`config.mk`:
```
export PLATFORM = asap7
export DESIGN_NAME = pmod_enc_ctrl_core
export DESIGN_NICKNAME = d
export VERILOG_FILES = /design/src/rtl/pmod_enc_pkg.sv /design/src/rtl/pmod_enc_ctrl_core_fifo.sv /design/src/rtl/pmod_enc_ctrl_core.sv
export SDC_FILE = /design/constraint.sdc
export NUM_CORES = 1
export LEC_CHECK = 0
export ABC_AREA = 0
export BUFFER_PORTS_ARGS = -buffer_cell BUFx2_ASAP7_75t_R
export CAP_MARGIN = 40
export CORE_ASPECT_RATIO = 0.6
export CORE_UTILIZATION = 35
export CORNER = WC
export CTS_CLUSTER_DIAMETER = 25
export CTS_CLUSTER_SIZE = 30
export DETAILED_ROUTE_END_ITERATION = 10
export PLACE_DENSITY = 0.64
export SYNTH_ARGS = -nofsm -noshare
export SYNTH_HDL_FRONTEND = slang
export SYNTH_HIERARCHICAL = 1
export SYNTH_MINIMUM_KEEP_SIZE = 0
export SYNTH_SLANG_ARGS = --single-unit
export TNS_END_PERCENT = 1
```
`constraint.sdc`:
```
# times in ps, capacitances in fF
create_clock -name clk -period 910 [get_ports clk]
set_clock_uncertainty 20 [all_clocks]
set_input_delay 182 -clock clk [delete_from_list [all_inputs] [get_ports clk]]
set_output_delay 182 -clock clk [all_outputs]
set_load 1 [all_outputs]
```
`src/rtl/pmod_enc_pkg.sv`:
```
// Shared definitions for the rotary-encoder controller: register map, bit positions, quad states.
package pmod_enc_pkg;

  localparam logic [2:0] ADDR_CTRL   = 3'd0;
  localparam logic [2:0] ADDR_STEP   = 3'd1;
  localparam logic [2:0] ADDR_MIN    = 3'd2;
  localparam logic [2:0] ADDR_MAX    = 3'd3;
  localparam logic [2:0] ADDR_POS    = 3'd4;
  localparam logic [2:0] ADDR_STATUS = 3'd5;
  localparam logic [2:0] ADDR_EVENT  = 3'd6;
  localparam logic [2:0] ADDR_CLEAR  = 3'd7;

  localparam int unsigned CTRL_EN     = 0;
  localparam int unsigned CTRL_WRAP   = 1;
  localparam int unsigned CTRL_IRQ_EN = 2;

  localparam int unsigned STAT_EMPTY = 5;
  localparam int unsigned STAT_FULL  = 6;
  localparam int unsigned STAT_OVF   = 7;
  localparam int unsigned STAT_QERR  = 8;
  localparam int unsigned STAT_BTN   = 9;

  localparam int unsigned CLR_OVF   = 0;
  localparam int unsigned CLR_QERR  = 1;
  localparam int unsigned CLR_FLUSH = 2;

  localparam int unsigned EVT_DIR = 31;
  localparam int unsigned EVT_BTN = 30;

  typedef enum logic [1:0] {
    Q00 = 2'b00,
    Q01 = 2'b01,
    Q11 = 2'b11,
    Q10 = 2'b10
  } quad_state_t;

endpackage

```
`src/rtl/pmod_enc_ctrl_core_fifo.sv`:
```
// Synchronous step-event FIFO with flush; a push into a full FIFO only succeeds alongside a pop.
module enc_event_fifo #(
  parameter int unsigned WIDTH = 32,
  parameter int unsigned DEPTH = 8
) (
  input  logic                       clk,
  input  logic                       reset,
  input  logic                       push,
  input  logic                       pop,
  input  logic                       flush,
  input  logic [WIDTH-1:0]           din,
  output logic [WIDTH-1:0]           dout,
  output logic [$clog2(DEPTH):0]     count,
  output logic                       full,
  output logic                       empty
);

  localparam int unsigned AW = (DEPTH > 1) ? $clog2(DEPTH) : 1;
  localparam int unsigned CW = $clog2(DEPTH) + 1;

  logic [WIDTH-1:0] mem [DEPTH];
  logic [AW-1:0]    rd_ptr, wr_ptr;
  logic             pop_ok, push_ok;

  assign full    = (count == CW'(DEPTH));
  assign empty   = (count == '0);
  assign pop_ok  = pop & ~empty & ~flush;
  assign push_ok = push & (flush | ~full | pop_ok);
  assign dout    = mem[rd_ptr];

  always_ff @(posedge clk or posedge reset) begin
    if (reset) begin
      rd_ptr <= '0;
      wr_ptr <= '0;
      count  <= '0;
    end else if (flush) begin
      rd_ptr <= '0;
      wr_ptr <= push ? AW'(1) : '0;
      count  <= push ? CW'(1) : '0;
    end else begin
      if (pop_ok)  rd_ptr <= rd_ptr + AW'(1);
      if (push_ok) wr_ptr <= wr_ptr + AW'(1);
      count <= count + CW'(push_ok) - CW'(pop_ok);
    end
  end

  // Storage is not reset; entries are only visible once written.
  always_ff @(posedge clk) begin
    if (push_ok) mem[flush ? '0 : wr_ptr] <= din;
  end

endmodule

```
`src/rtl/pmod_enc_ctrl_core.sv`:
```
// Quadrature encoder controller: detent decoding, clamped/wrapped position, event FIFO, register slot.
module pmod_enc_ctrl_core
  import pmod_enc_pkg::*;
#(
  parameter int unsigned CNT_W      = 16,
  parameter int unsigned FIFO_DEPTH = 8
) (
  input  logic        clk,
  input  logic        reset,
  input  logic        cs,
  input  logic        read,
  input  logic        write,
  input  logic [4:0]  addr,
  input  logic [31:0] wr_data,
  output logic [31:0] rd_data,
  input  logic        a_db,
  input  logic        b_db,
  input  logic        btn_db,
  output logic        irq
);

  localparam int unsigned FCW = $clog2(FIFO_DEPTH) + 1;
  localparam logic signed [2:0] PH_POS3 = 3'sd3;
  localparam logic signed [2:0] PH_NEG3 = -3'sd3;

  quad_state_t       q_state, q_next;
  logic [1:0]        ab;
  logic              cw_move, ccw_move, illegal;
  logic signed [2:0] phase_q, phase_n;
  logic              step_q, step_n, step_dir_q, step_dir_n;

  logic [2:0]        ctrl_q;
  logic [CNT_W-1:0]  step_r, min_r, max_r, pos_q, pos_step;
  logic              ovf_q, qerr_q;
  logic [15:0]       err_cnt_q;

  logic              wr_en, pos_wr, clr_wr, step_apply, pop_req, ovf_set;
  logic [CNT_W:0]    ext;
  logic              below, above;
  logic [31:0]       evt, fifo_head, status;
  logic [FCW-1:0]    fifo_count;
  logic              fifo_full, fifo_empty;
  logic              unused_bits;

  assign ab          = {a_db, b_db};
  assign unused_bits = &{1'b0, addr[4:3], wr_data[31:CNT_W]};

  // Quad state register: previous AB
  always_ff @(posedge clk or posedge reset) begin
    if (reset) begin
      q_state    <= Q00;
      phase_q    <= '0;
      step_q     <= 1'b0;
      step_dir_q <= 1'b0;
    end else begin
      q_state    <= q_next;
      phase_q    <= phase_n;
      step_q     <= step_n;
      step_dir_q <= step_dir_n;
    end
  end

  // Transition decode and phase accumulation
  always_comb begin
    q_next     = quad_state_t'(ab);
    cw_move    = 1'b0;
    ccw_move   = 1'b0;
    illegal    = ((q_state ^ ab) == 2'b11);
    phase_n    = phase_q;
    step_n     = 1'b0;
    step_dir_n = 1'b0;
    case (q_state)
      Q00: begin cw_move = (ab == Q01); ccw_move = (ab == Q10); end
      Q01: begin cw_move = (ab == Q11); ccw_move = (ab == Q00); end
      Q11: begin cw_move = (ab == Q10); ccw_move = (ab == Q01); end
      Q10: begin cw_move = (ab == Q00); ccw_move = (ab == Q11); end
      default: ;
    endcase
    if (!ctrl_q[CTRL_EN] || illegal) begin
      phase_n = '0;
    end else if (cw_move) begin
      if (phase_q == PH_POS3) begin
        phase_n    = '0;
        step_n     = 1'b1;
        step_dir_n = 1'b1;
      end else begin
        phase_n = phase_q + 3'sd1;
      end
    end else if (ccw_move) begin
      if (phase_q == PH_NEG3) begin
        phase_n = '0;
        step_n  = 1'b1;
      end else begin
        phase_n = phase_q - 3'sd1;
      end
    end
  end

  assign wr_en      = cs & write;
  assign pos_wr     = wr_en & (addr[2:0] == ADDR_POS);
  assign clr_wr     = wr_en & (addr[2:0] == ADDR_CLEAR);
  assign pop_req    = cs & read & (addr[2:0] == ADDR_EVENT);
  assign step_apply = step_q & ctrl_q[CTRL_EN] & ~pos_wr;

  // Step arithmetic with one guard bit, then saturate or one-step wrap
  always_comb begin
    if (step_dir_q) begin
      ext   = {1'b0, pos_q} + {1'b0, step_r};
      below = (ext < {1'b0, min_r});
      above = (ext > {1'b0, max_r});
    end else begin
      ext   = {1'b0, pos_q} - {1'b0, step_r};
      below = ext[CNT_W] | (ext[CNT_W-1:0] < min_r);
      above = ~ext[CNT_W] & (ext[CNT_W-1:0] > max_r);
    end
    if (below)      pos_step = ctrl_q[CTRL_WRAP] ? max_r : min_r;
    else if (above) pos_step = ctrl_q[CTRL_WRAP] ? min_r : max_r;
    else            pos_step = ext[CNT_W-1:0];
  end

  always_comb begin
    evt                = '0;
    evt[EVT_DIR]       = step_dir_q;
    evt[EVT_BTN]       = btn_db;
    evt[CNT_W-1:0]     = pos_step;
  end

  assign ovf_set = step_apply & fifo_full & ~pop_req & ~(clr_wr & wr_data[CLR_FLUSH]);

  // Register file and sticky status
  always_ff @(posedge clk or posedge reset) begin
    if (reset) begin
      ctrl_q    <= '0;
      step_r    <= CNT_W'(1);
      min_r     <= '0;
      max_r     <= '1;
      pos_q     <= '0;
      ovf_q     <= 1'b0;
      qerr_q    <= 1'b0;
      err_cnt_q <= '0;
    end else begin
      if (wr_en && addr[2:0] == ADDR_CTRL) ctrl_q <= wr_data[2:0];
      if (wr_en && addr[2:0] == ADDR_STEP) step_r <= wr_data[CNT_W-1:0];
      if (wr_en && addr[2:0] == ADDR_MIN)  min_r  <= wr_data[CNT_W-1:0];
      if (wr_en && addr[2:0] == ADDR_MAX)  max_r  <= wr_data[CNT_W-1:0];
      if (pos_wr)          pos_q <= wr_data[CNT_W-1:0];
      else if (step_apply) pos_q <= pos_step;
      if (ovf_set)                         ovf_q <= 1'b1;
      else if (clr_wr && wr_data[CLR_OVF]) ovf_q <= 1'b0;
      if (illegal) begin
        qerr_q <= 1'b1;
        if (err_cnt_q != 16'hFFFF) err_cnt_q <= err_cnt_q + 16'd1;
      end else if (clr_wr && wr_data[CLR_QERR]) begin
        qerr_q    <= 1'b0;
        err_cnt_q <= '0;
      end
    end
  end

  enc_event_fifo #(
    .WIDTH (32),
    .DEPTH (FIFO_DEPTH)
  ) u_fifo (
    .clk   (clk),
    .reset (reset),
    .push  (step_apply),
    .pop   (pop_req),
    .flush (clr_wr & wr_data[CLR_FLUSH]),
    .din   (evt),
    .dout  (fifo_head),
    .count (fifo_count),
    .full  (fifo_full),
    .empty (fifo_empty)
  );

  always_comb begin
    status             = '0;
    status[4:0]        = 5'(fifo_count);
    status[STAT_EMPTY] = fifo_empty;
    status[STAT_FULL]  = fifo_full;
    status[STAT_OVF]   = ovf_q;
    status[STAT_QERR]  = qerr_q;
    status[STAT_BTN]   = btn_db;
    status[31:16]      = err_cnt_q;
  end

  // Combinational read mux
  always_comb begin
    rd_data = '0;
    case (addr[2:0])
      ADDR_CTRL:   rd_data = 32'(ctrl_q);
      ADDR_STEP:   rd_data = 32'(step_r);
      ADDR_MIN:    rd_data = 32'(min_r);
      ADDR_MAX:    rd_data = 32'(max_r);
      ADDR_POS:    rd_data = 32'(pos_q);
      ADDR_STATUS: rd_data = status;
      ADDR_EVENT:  rd_data = fifo_empty ? 32'd0 : fifo_head;
      default:     rd_data = '0;
    endcase
  end

  assign irq = ctrl_q[CTRL_IRQ_EN] & (~fifo_empty | ovf_q);

endmodule
```
==> results of run 1 <==
## metal layers
layer / up-vias / share of wire (%) / routed length [um] / track usage, %
M7: - / 0 / 0 / 0
M6: 0 / 0 / 0 / 0
M5: 0 / 1.2 / 109 / 0.8111
M4: 110 / 14 / 1314 / 3.088
M3: 1940 / 41 / 3734 / 15.65
M2: 15000 / 44 / 3997 / 26.68
M1: 10190 / - / - / -
## placed cells by master (no fill, tap or decap), types with 13 or more instances in the layout
cell         instances
OA221x2             28
OA22x2              22
AOI22x1             13
OA211x2            120
TIEHIx1            102
OA21x2             116
OAI22x1             27
INVx1              324
XNOR2x2             57
MAJx2               28
NAND2x1            188
BUFx2              308
AOI21x1            128
AND2x2              74
XOR2x2              25
NOR2x1             104
AO22x1              36
AND4x1              18
DFFHQNx1           256
BUFx6f              30
AND3x1             175
TIELOx1            112
DFFASRHQNx1        102
OR2x2               45
OAI21x1             26
INVx3               14
OR4x1               18
AO21x1             414
AO221x1             19
OR3x1               83
BUFx3               66
## path summary, 6_finish.rpt
| check | start | to | cells past startpoint |
|---|---|---|---|
| min in group asynchronous | reset | min_r[10] | 2 |
| max in group asynchronous | reset | err_cnt_q[12] | 3 |
| min reg2reg | phase_q[2] | phase_q[2] | 1 |
| min | a_db | q_state[1] | 1 |
| max | step_r[0] | u_fifo/mem[5][14] | 19 |
| max reg2reg | step_r[0] | u_fifo/mem[5][14] | 19 |
## cell usage after synthesis (26+ instances only)
library cell and n:
AO21x1 414, AO22x1 36, NOR2x1 104, OR2x2 45, MAJx2 28, OAI22x1 27, AND3x1 175, DFFASRHQNx1 102
OA211x2 120, NAND2x1 190, OAI21x1 26, BUFx4f 31, BUFx2 160, XNOR2x2 57, OA221x2 28, OA21x2 116
AND2x2 75, INVx1 331, DFFHQNx1 256, OR3x1 83, BUFx3 31, AOI21x1 128
## state kept, by name, summed over array words and instances (netlist names), 4 cells and up
signal	cells
pos_q	16
max_r	16
min_r	16
u_fifo/count	4
step_r	16
err_cnt_q	16
u_fifo/mem	256
## power by group
part           total (mW)  switching [mW]  internal, mW
logic                1.68           0.819         0.858
clock network       0.209           0.120        0.0887
registers           0.578          0.0788         0.498
total                2.47            1.02          1.44
## cell type report
| class | instances | area [um2] |
|---|---|---|
| multi-input cells | 1851 | 197.0 |
| well taps | 223 | 6.503 |
| tie cells | 214 | 9.360 |
| repair buffers | 412 | 34.34 |
| clock buffers | 21 | 4.943 |
| flip-flops and latches | 358 | 113.3 |
| clock inverters | 1 | 0.1458 |
| inverters | 343 | 15.51 |
| fillers | 4845 | 593.4 |
## what timing repair did
action | in CTS | in global routing
setup buffers | 8 | 4
setup endpoints to repair | 144 | 144
cloned | 2 | 0
resized for setup | 26 | 5
pin swaps | 32 | 18
## kinds of logic after synthesis
| kind of cell | after synthesis | synth area share [%] |
|---|---|---|
| xor+xnor | 83 | 3.845 |
| flops | 358 | 32.69 |
| compound gates | 1001 | 32.46 |
| simple gates | 736 | 19.19 |
| other cells | 3 | 0.03786 |
| buf+inv | 585 | 10.53 |
| fa+ha+maj | 31 | 1.237 |
## critical path: stages (launching register included)
cell         delay [ps]
DFFASRHQNx1         113
NOR2x1               35
FAx1                 47
MAJx2                49
MAJx2                39
OA211x2              56
OA31x2               54
XNOR2x2              67
AND2x2               35
OR4x1                59
AO221x1              56
AO221x1              67
BUFx6f               44
BUFx6f               33
AO21x1               34
OA221x2              50
OA22x2               47
INVx3                25
AND3x1               40
AO21x1               26
## through the flow
| step | instances | instance area, um2 | power (mW) |
|---|---|---|---|
| global route | 3423 | 381.1 | 2.545 |
| CTS | 3419 | 380.5 | 2.439 |
| detailed placement | 3387 | 373.6 | 2.202 |
| global placement | 3387 | 373.6 | 2.195 |
| floorplan | 3008 | 356.4 | 1.845 |
| finish | 3423 | 381.1 | 2.467 |
==> results.json, run 1 <==
{
  "outcome": "finished with violations",
  "violations": "setup timing",
  "hold_viol": 0,
  "final_layout_size_suffix_gt1_share_pct": 31.34,
  "routed_via_density": 7.956,
  "critPathLaunchType": "register",
  "die_w_um": 42.63,
  "post-place-ws_ps": -123.5,
  "rrSetupSlack_ps": -122,
  "cts.clk_slew.worst_paths_ps": 32,
  "grt_overflow_total": 0,
  "power_density_mw_per_mm2": 6472,
  "die-area_mm2": 0.001124,
  "finalWorstSetupSlack_ps": -122.1,
  "arrival_ps": 1112,
  "leakage_nw": 4321,
  "slew_headroom_pct": 18.92,
  "setup_viol": 144,
  "rows": 89,
  "synth.area.top_cells": "DFFHQNx1 22%, DFFASRHQNx1 11%, AO21x1 10%, NAND2x1 4.8%, AND3x1 4.4%",
  "setup_tns_ps": -15190,
  "cts_tree": "done",
  "ant_nets": 0,
  "period_share_pct": 113.4,
  "syn_area_um2": 346.6,
  "grt_max_degree": 81,
  "end_kind": "register",
  "cts_hold_buf": 0,
  "dp_hpwl_um": 6471,
  "drv_slew": 0,
  "htree_levels": 1,
  "diodes": 0,
  "yosysTopAreaCell": "DFFHQNx1",
  "num_vias": 27230,
  "drv_cap": 0,
  "worst_pin_slew_ps": 259.5,
  "ys_types": 52,
  "syn_area_per_cell_um2": 0.1239,
  "first_global_vias": 22260,
  "clk_latency_ps": 130,
  "cp_max_fo": 8,
  "cts-root-buf": "BUFx8",
  "fin_util_pct": 39.11,
  "nets": 3243,
  "ys_ff_latch": 358,
  "synth_top_area_share_pct": 21.54,
  "crit_required_ps": 990,
  "grt_pass1_wl_um": 13260,
  "irDropWorstVdd_mv": 2.753,
  "drt_iter0_drc": 651,
  "ys.flop_type": "DFFHQNx1",
  "rsz0062_at_grt": "true",
  "whs_ps": 39.40,
  "io_buffers": 59,
  "die_y_um": 26.38,
  "cts_max_path_buffers": 3,
  "globalplace.congestion": 0.6254,
  "area_growth_pct": 9.961,
  "async_flop_share_pct": 28.49,
  "period_minus_slack_ps": 1032,
  "fmax_mhz": 968.9,
  "hold_class": "in -> reg",
  "yosysWarnings": 33,
  "wl_per_cell_um": 2.675,
  "critPathKind": "reg -> reg",
  "cts_buffers": 15,
  "drt_pre_antenna_iters": 4,
  "syn_inst": 2797,
  "ios": 78,
  "drc": 0,
  "routed_wl_um": 9155,
  "core_um2": 974.5,
  "cts.sinks": 358,
  "ys_seq_area_share_pct": 32.69,
  "start_util_pct": 35.57,
  "gr-usage-all-layers_pct": 9.394
}
(Power assumes the default switching activity.)
==> run 2, diff against run 1 <==
Settings changed: ABC_CLOCK_PERIOD_IN_PS set to 1000, BUFFER_PORTS_ARGS -buffer_cell BUFx2_ASAP7_75t_R to unset, DONT_BUFFER_PORTS set to 1, PLACE_DENSITY 0.64 to 0.61.
Clock period 910 ps to 1000 ps, I/O delays scaled along.
==> run 2 against run 1 <==
  * The flow still finishes with violations (setup timing)
  * Flip-flop and latch count stayed put
  * Core utilization down 1.2 points
  * First-iteration DRC count rose by 5.1%
  * Sequential share of layout area up 0.97 points
  * Die area unchanged
  * Hold slack worse by 14 ps
  * Non-clock buffer count decreased by 146
  * Power down 12%
  * Largest power group unchanged
  * Cell count shrank 4.2%
==> results.json, run 2 (synthesis gave the netlist of run 1 again) <==
{
  "num_vias": 26310,
  "htree_levels": 1,
  "die-area_mm2": 0.001124,
  "fin_area_um2": 369.0,
  "p_sw_share_pct": 41.65,
  "period_share_pct": 104.7,
  "violations": "setup timing",
  "cts.sinks": 358,
  "gr-usage-all-layers_pct": 9.290,
  "grt_pass1_wl_um": 13060,
  "rsz0062_at_grt": "true",
  "p_clk_share_pct": 8.6,
  "whs_ps": 25.61,
  "ant_nets": 0,
  "cts.clk_slew.worst_paths_ps": 31,
  "multi_input_area_um2": 197.0,
  "irDropWorstVdd_mv": 2.006,
  "slew_headroom_pct": 16.78,
  "wl_m4_um": 1221,
  "p_comb_share_pct": 67.0,
  "mostFrequentLayoutCell": "AO21x1",
  "routed_wl_um": 9033,
  "cts_max_path_buffers": 3,
  "die_w_um": 42.63,
  "cts_hold_buf": 0,
  "fmax_mhz": 955.2,
  "route.m3.wl_um": 3632,
  "cts_tree": "done",
  "ios": 78,
  "dp_hpwl_um": 6368,
  "globalplace.congestion": 0.6056,
  "leakage_nw": 4095,
  "cp_max_fo": 11,
  "start_util_pct": 35.57,
  "first_global_vias": 21290,
  "period_minus_slack_ps": 1047,
  "place_area_um2": 362.3,
  "die_y_um": 26.38,
  "hold_class": "in -> reg",
  "crit_required_ps": 1078,
  "cts_buffers": 15,
  "clk_latency_ps": 127,
  "area_growth_pct": 6.470,
  "final_layout_size_suffix_gt1_share_pct": 28.12,
  "drt_pre_antenna_iters": 4,
  "diodes": 0,
  "drv_slew": 0,
  "core_um2": 974.5,
  "largest_reg_flops": 256,
  "grt_max_degree": 89,
  "crit_start": "step_r[0]",
  "seqPwrFrac_pct": 24.4,
  "power_density_mw_per_mm2": 5897,
  "critPathLaunchType": "register",
  "rows": 89,
  "arrival_ps": 1125,
  "setup_viol": 135,
  "grt_overflow_total": 0,
  "final_cell_mix": "414 x AO21x1, 324 x INVx1, 256 x DFFHQNx1",
  "drv_cap": 0,
  "io_buffers": 0,
  "end_kind": "register",
  "nets": 3097,
  "m2_length_um": 4062,
  "hold_viol": 0,
  "p_sw_uw": 906.3,
  "cts-root-buf": "BUFx8",
  "wl_per_cell_um": 2.756,
  "worstHoldStart": "b_db",
  "critPathKind": "reg -> reg",
  "register_area_um2": 113.3,
  "fillCellCount": 4771,
  "drc": 0,
  "routed_via_density": 8.027,
  "p_int_mw": 1.266,
  "drt_iter0_drc": 684,
  "worst_pin_slew_ps": 266.3,
  "finalWorstSetupSlack_ps": -46.95,
  "r2r_start": "step_r[0]",
  "largest-register": "u_fifo/mem",
  "outcome": "finished with violations"
}
-- run 2: changes by cell type in the layout (fill, tap and decap cells not counted), sizes merged --
| cell | previous run | this run |
|---|---|---|
| INV | 344 | 343 |
| BUF | 433 | 289 |
-- run 2: worst max-delay path, stage by stage (launching register included) --
cell and delay (ps):
DFFASRHQNx1 114, BUFx3 43, BUFx3 29, OA222x2 45, OR5x1 102, AO211x2 51, AND3x1 29, XNOR2x2 48
XNOR2x1 33, OR4x1 65, AO221x1 61, AO221x2 75, BUFx6f 45, BUFx6f 34, AO21x1 32, OA221x2 48
OA22x2 48, INVx3 23, AND3x1 38, AO21x1 26
-- run 2: metrics by stage --
step	utilization (%)	std cells	setup WS [ps]	TNS (ps)	power, mW
after floorplan	-	3008	-7.472	-352.6	1.679
after detailed placement	37.18	3243	-57.38	-4814	1.956
after CTS	37.79	3272	-44.34	-3683	2.154
after global routing	37.87	3278	-69.60	-6955	2.247
final	37.87	3278	-46.95	-4142	2.176
after global placement	37.18	3243	-52.89	-4221	1.954
-- run 2: path summary, 6_finish.rpt --
| path | end | slack (ps) | depth (start not counted) |
|---|---|---|---|
| max | u_fifo/mem[4][9] | -47 | 19 |
| min | q_state[0] | 26 | 0 |
| max reg2reg | u_fifo/mem[4][9] | -47 | 19 |
| min reg2reg | u_fifo/mem[4][31] | 77 | 2 |
| max in group asynchronous | max_r[14] | 684 | 2 |
| min in group asynchronous | step_r[10] | 57 | 1 |
-- run 2: repair_timing --
item,in CTS,in global routing
setup endpoints to repair,140,143
resized for setup,12,9
pin swaps,22,11
setup buffers,5,6
cloned,1,0
-- run 2: layer usage --
metal | vias to the layer above | global-route usage [%] | share of wire, %
M4 | 100 | 3.268 | 14
M6 | 0 | 0 | 0
M2 | 14570 | 26.58 | 45
M1 | 9896 | - | -
M3 | 1753 | 15.18 | 40
M5 | 0 | 0.7898 | 1.3
M7 | - | 0 | 0
-- run 2: area by class of cell --
cell class / count / share of cell area [%]
multi-input combinational: 1851 / 53.38
sequential: 358 / 30.71
timing repair buffer: 266 / 6.029
inverter: 343 / 4.208
tie: 214 / 2.537
tap: 223 / 1.762
clock buffer: 23 / 1.379
-- run 2: power groups by stage --
stage          registers (mW)  clock network, mW  logic, mW
2_1_floorplan           0.516                  0       1.16
3_3_place_gp            0.542                  0       1.41
3_5_place_dp            0.541                  0       1.42
4_1_cts                 0.530              0.191       1.43
5_1_grt                 0.536              0.199       1.51
6_report                0.531              0.188       1.46
==> run 3, diff against run 2 <==
--- a/constraint.sdc
+++ b/constraint.sdc
@@ -4,3 +4,3 @@
 set_input_delay 200 -clock clk [delete_from_list [all_inputs] [get_ports clk]]
 set_output_delay 200 -clock clk [all_outputs]
-set_load 1 [all_outputs]
+set_load 0.5 [all_outputs]
==> run 3 against run 2 <==
  * The flow still finishes with violations (setup timing)
  * Critical endpoint is now u_fifo/mem[1][13]
  * Cell area is essentially flat
  * Non-clock buffer count up 5
  * Largest power group unchanged
  * Combinational power hardly changed
  * Hold slack gained 2.0 ps
==> results.json, run 3 (synthesis gave the netlist of run 1 again) <==
{
  "critPathKind": "reg -> reg",
  "io_buffers": 0,
  "cts.clk_slew.worst_paths_ps": 32,
  "register_area_um2": 113.3,
  "grt_max_degree": 83,
  "die_y_um": 26.38,
  "largest_reg_flops": 256,
  "final_cells": 3281,
  "largest-register": "u_fifo/mem",
  "crit_chain": "NOR2x1 -> FAx1 -> MAJx2 -> MAJx2 -> OA211x2 -> OA31x2 -> XNOR2x2 -> AND2x2 -> OR4x1 -> AO221x1 -> AO221x2 -> BUFx6f -> BUFx6f -> AO21x1 -> OA221x2 -> OA22x2 -> INVx4 -> AND3x1 -> AO21x1",
  "fin_util_pct": 37.86,
  "fillCellCount": 4826,
  "holdPathStages": 0,
  "cts.sinks": 358,
  "gr-usage-all-layers_pct": 9.186,
  "hold_viol": 0,
  "grt_overflow_total": 0,
  "outcome": "finished with violations",
  "crit_required_ps": 1076,
  "critPathTopFamily": "compound AO/OA/AOI/OAI gates",
  "reg2reg_depth": 19,
  "drc": 0,
  "cts_max_path_buffers": 3,
  "rsz0062_at_grt": "true",
  "rows": 89,
  "period_minus_slack_ps": 1048,
  "hold_class": "in -> reg",
  "drt_iter0_drc": 578,
  "dp_cells": 3252,
  "slew_headroom_pct": 13.01,
  "diodes": 0,
  "power_mw": 2.159,
  "ios": 78,
  "cts-root-buf": "BUFx8",
  "clk_latency_ps": 129,
  "final_layout_size_suffix_gt1_share_pct": 28.19,
  "core_um2": 974.5,
  "slowest_stage": "DFFASRHQNx1",
  "violations": "setup timing",
  "period_share_pct": 104.8,
  "cts_buffers": 15,
  "p_comb_share_pct": 66.8,
  "finalWorstSetupSlack_ps": -47.56,
  "routed_via_density": 8.005,
  "cp_max_fo": 7,
  "p_sw_share_pct": 41.71,
  "routed_wl_um": 9017,
  "globalplace.congestion": 0.6084,
  "multi_input_area_um2": 196.8,
  "die-area_mm2": 0.001124,
  "drv_cap": 0,
  "post-place-ws_ps": -50.27,
  "crit_cells": 19,
  "setup_viol": 139,
  "p_clk_share_pct": 8.6,
  "wl_per_cell_um": 2.748,
  "leakage_nw": 4101,
  "grt_pass1_wl_um": 12950,
  "die_w_um": 42.63,
  "power_density_mw_per_mm2": 5851,
  "start_util_pct": 35.57,
  "drt_pre_antenna_iters": 4,
  "area_growth_pct": 6.461,
  "worst_pin_slew_ps": 278.4,
  "cts_tree": "done",
  "end_kind": "register",
  "path_buf_inv": 3,
  "nets": 3102,
  "critPathLaunchType": "register",
  "p_sw_uw": 900.7,
  "fmax_mhz": 954.6,
  "arrival_ps": 1124,
  "final_cell_mix": "414 x AO21x1, 324 x INVx1, 256 x DFFHQNx1",
  "mostFrequentLayoutCell": "AO21x1",
  "drv_slew": 0,
  "first_global_vias": 21260,
  "seqPwrFrac_pct": 24.6,
  "p_int_mw": 1.254,
  "max_stage_delay_ps": 106,
  "whs_ps": 27.62,
  "dp_hpwl_um": 6387,
  "htree_levels": 1,
  "ant_nets": 0,
  "num_vias": 26260,
  "irDropWorstVdd_mv": 2.057
}
==> run 3: power groups by stage <==
stage | Combinational [mW] | Sequential, mW | Clock, mW
after floorplan | 1.16 | 0.516 | 0
after global placement | 1.40 | 0.542 | 0
after detailed placement | 1.41 | 0.542 | 0
after CTS | 1.42 | 0.531 | 0.188
after global routing | 1.50 | 0.536 | 0.196
final | 1.44 | 0.531 | 0.186
==> run 3: what timing repair did <==
| action | CTS | global route |
|---|---|---|
| hold buffers | 0 | 0 |
| endpoints found under the setup margin | 138 | 141 |
| gates resized for setup | 19 | 12 |
| pin swaps | 21 | 15 |
| cloned | 1 | 0 |
| setup buffers | 6 | 1 |
==> run 3: area by class of cell <==
type,count,share of cell area [%]
clock buffer,21,1.339
tap,223,1.762
timing repair buffer,271,6.097
multi-input combinational,1851,53.34
inverter,343,4.216
sequential,358,30.71
tie,214,2.537
==> run 3: worst register-to-register path: stages, from the launching register on <==
cell and delay (ps):
DFFASRHQNx1 106, NOR2x1 37, FAx1 51, MAJx2 50, MAJx2 39, OA211x2 58
OA31x2 62, XNOR2x2 70, AND2x2 36, OR4x1 60, AO221x1 55, AO221x2 76
BUFx6f 44, BUFx6f 32, AO21x1 34, OA221x2 48, OA22x2 50, INVx4 26
AND3x1 41, AO21x1 25
==> run 3: layer usage <==
layer  vias up  wire (um)  track usage [%]
M4         109       1230            3.285
M6           2         11           0.1101
M1        9902          -                -
M7           -          7          0.06420
M3        1657       3601            14.94
M2       14590       4033            26.07
M5           4        133           0.9173
==> run 3: worst paths after layout <==
kind	startpoint	end	slack (ps)
max reg2reg	pos_q[0]	u_fifo/mem[1][13]	-48
min in group asynchronous	reset	step_r[10]	47
min reg2reg	u_fifo/mem[4][24]	u_fifo/mem[4][24]	77
max	pos_q[0]	u_fifo/mem[1][13]	-48
max in group asynchronous	reset	max_r[14]	673
min	a_db	q_state[1]	28
==> run 3: stage by stage <==
stage / TNS [ps] / area [um2]
after floorplan: -352.6 / 356.4
after global placement: -3699 / 362.7
after detailed placement: -3901 / 362.7
after CTS: -2516 / 368.7
after global routing: -6822 / 369.0
final: -4138 / 369.0
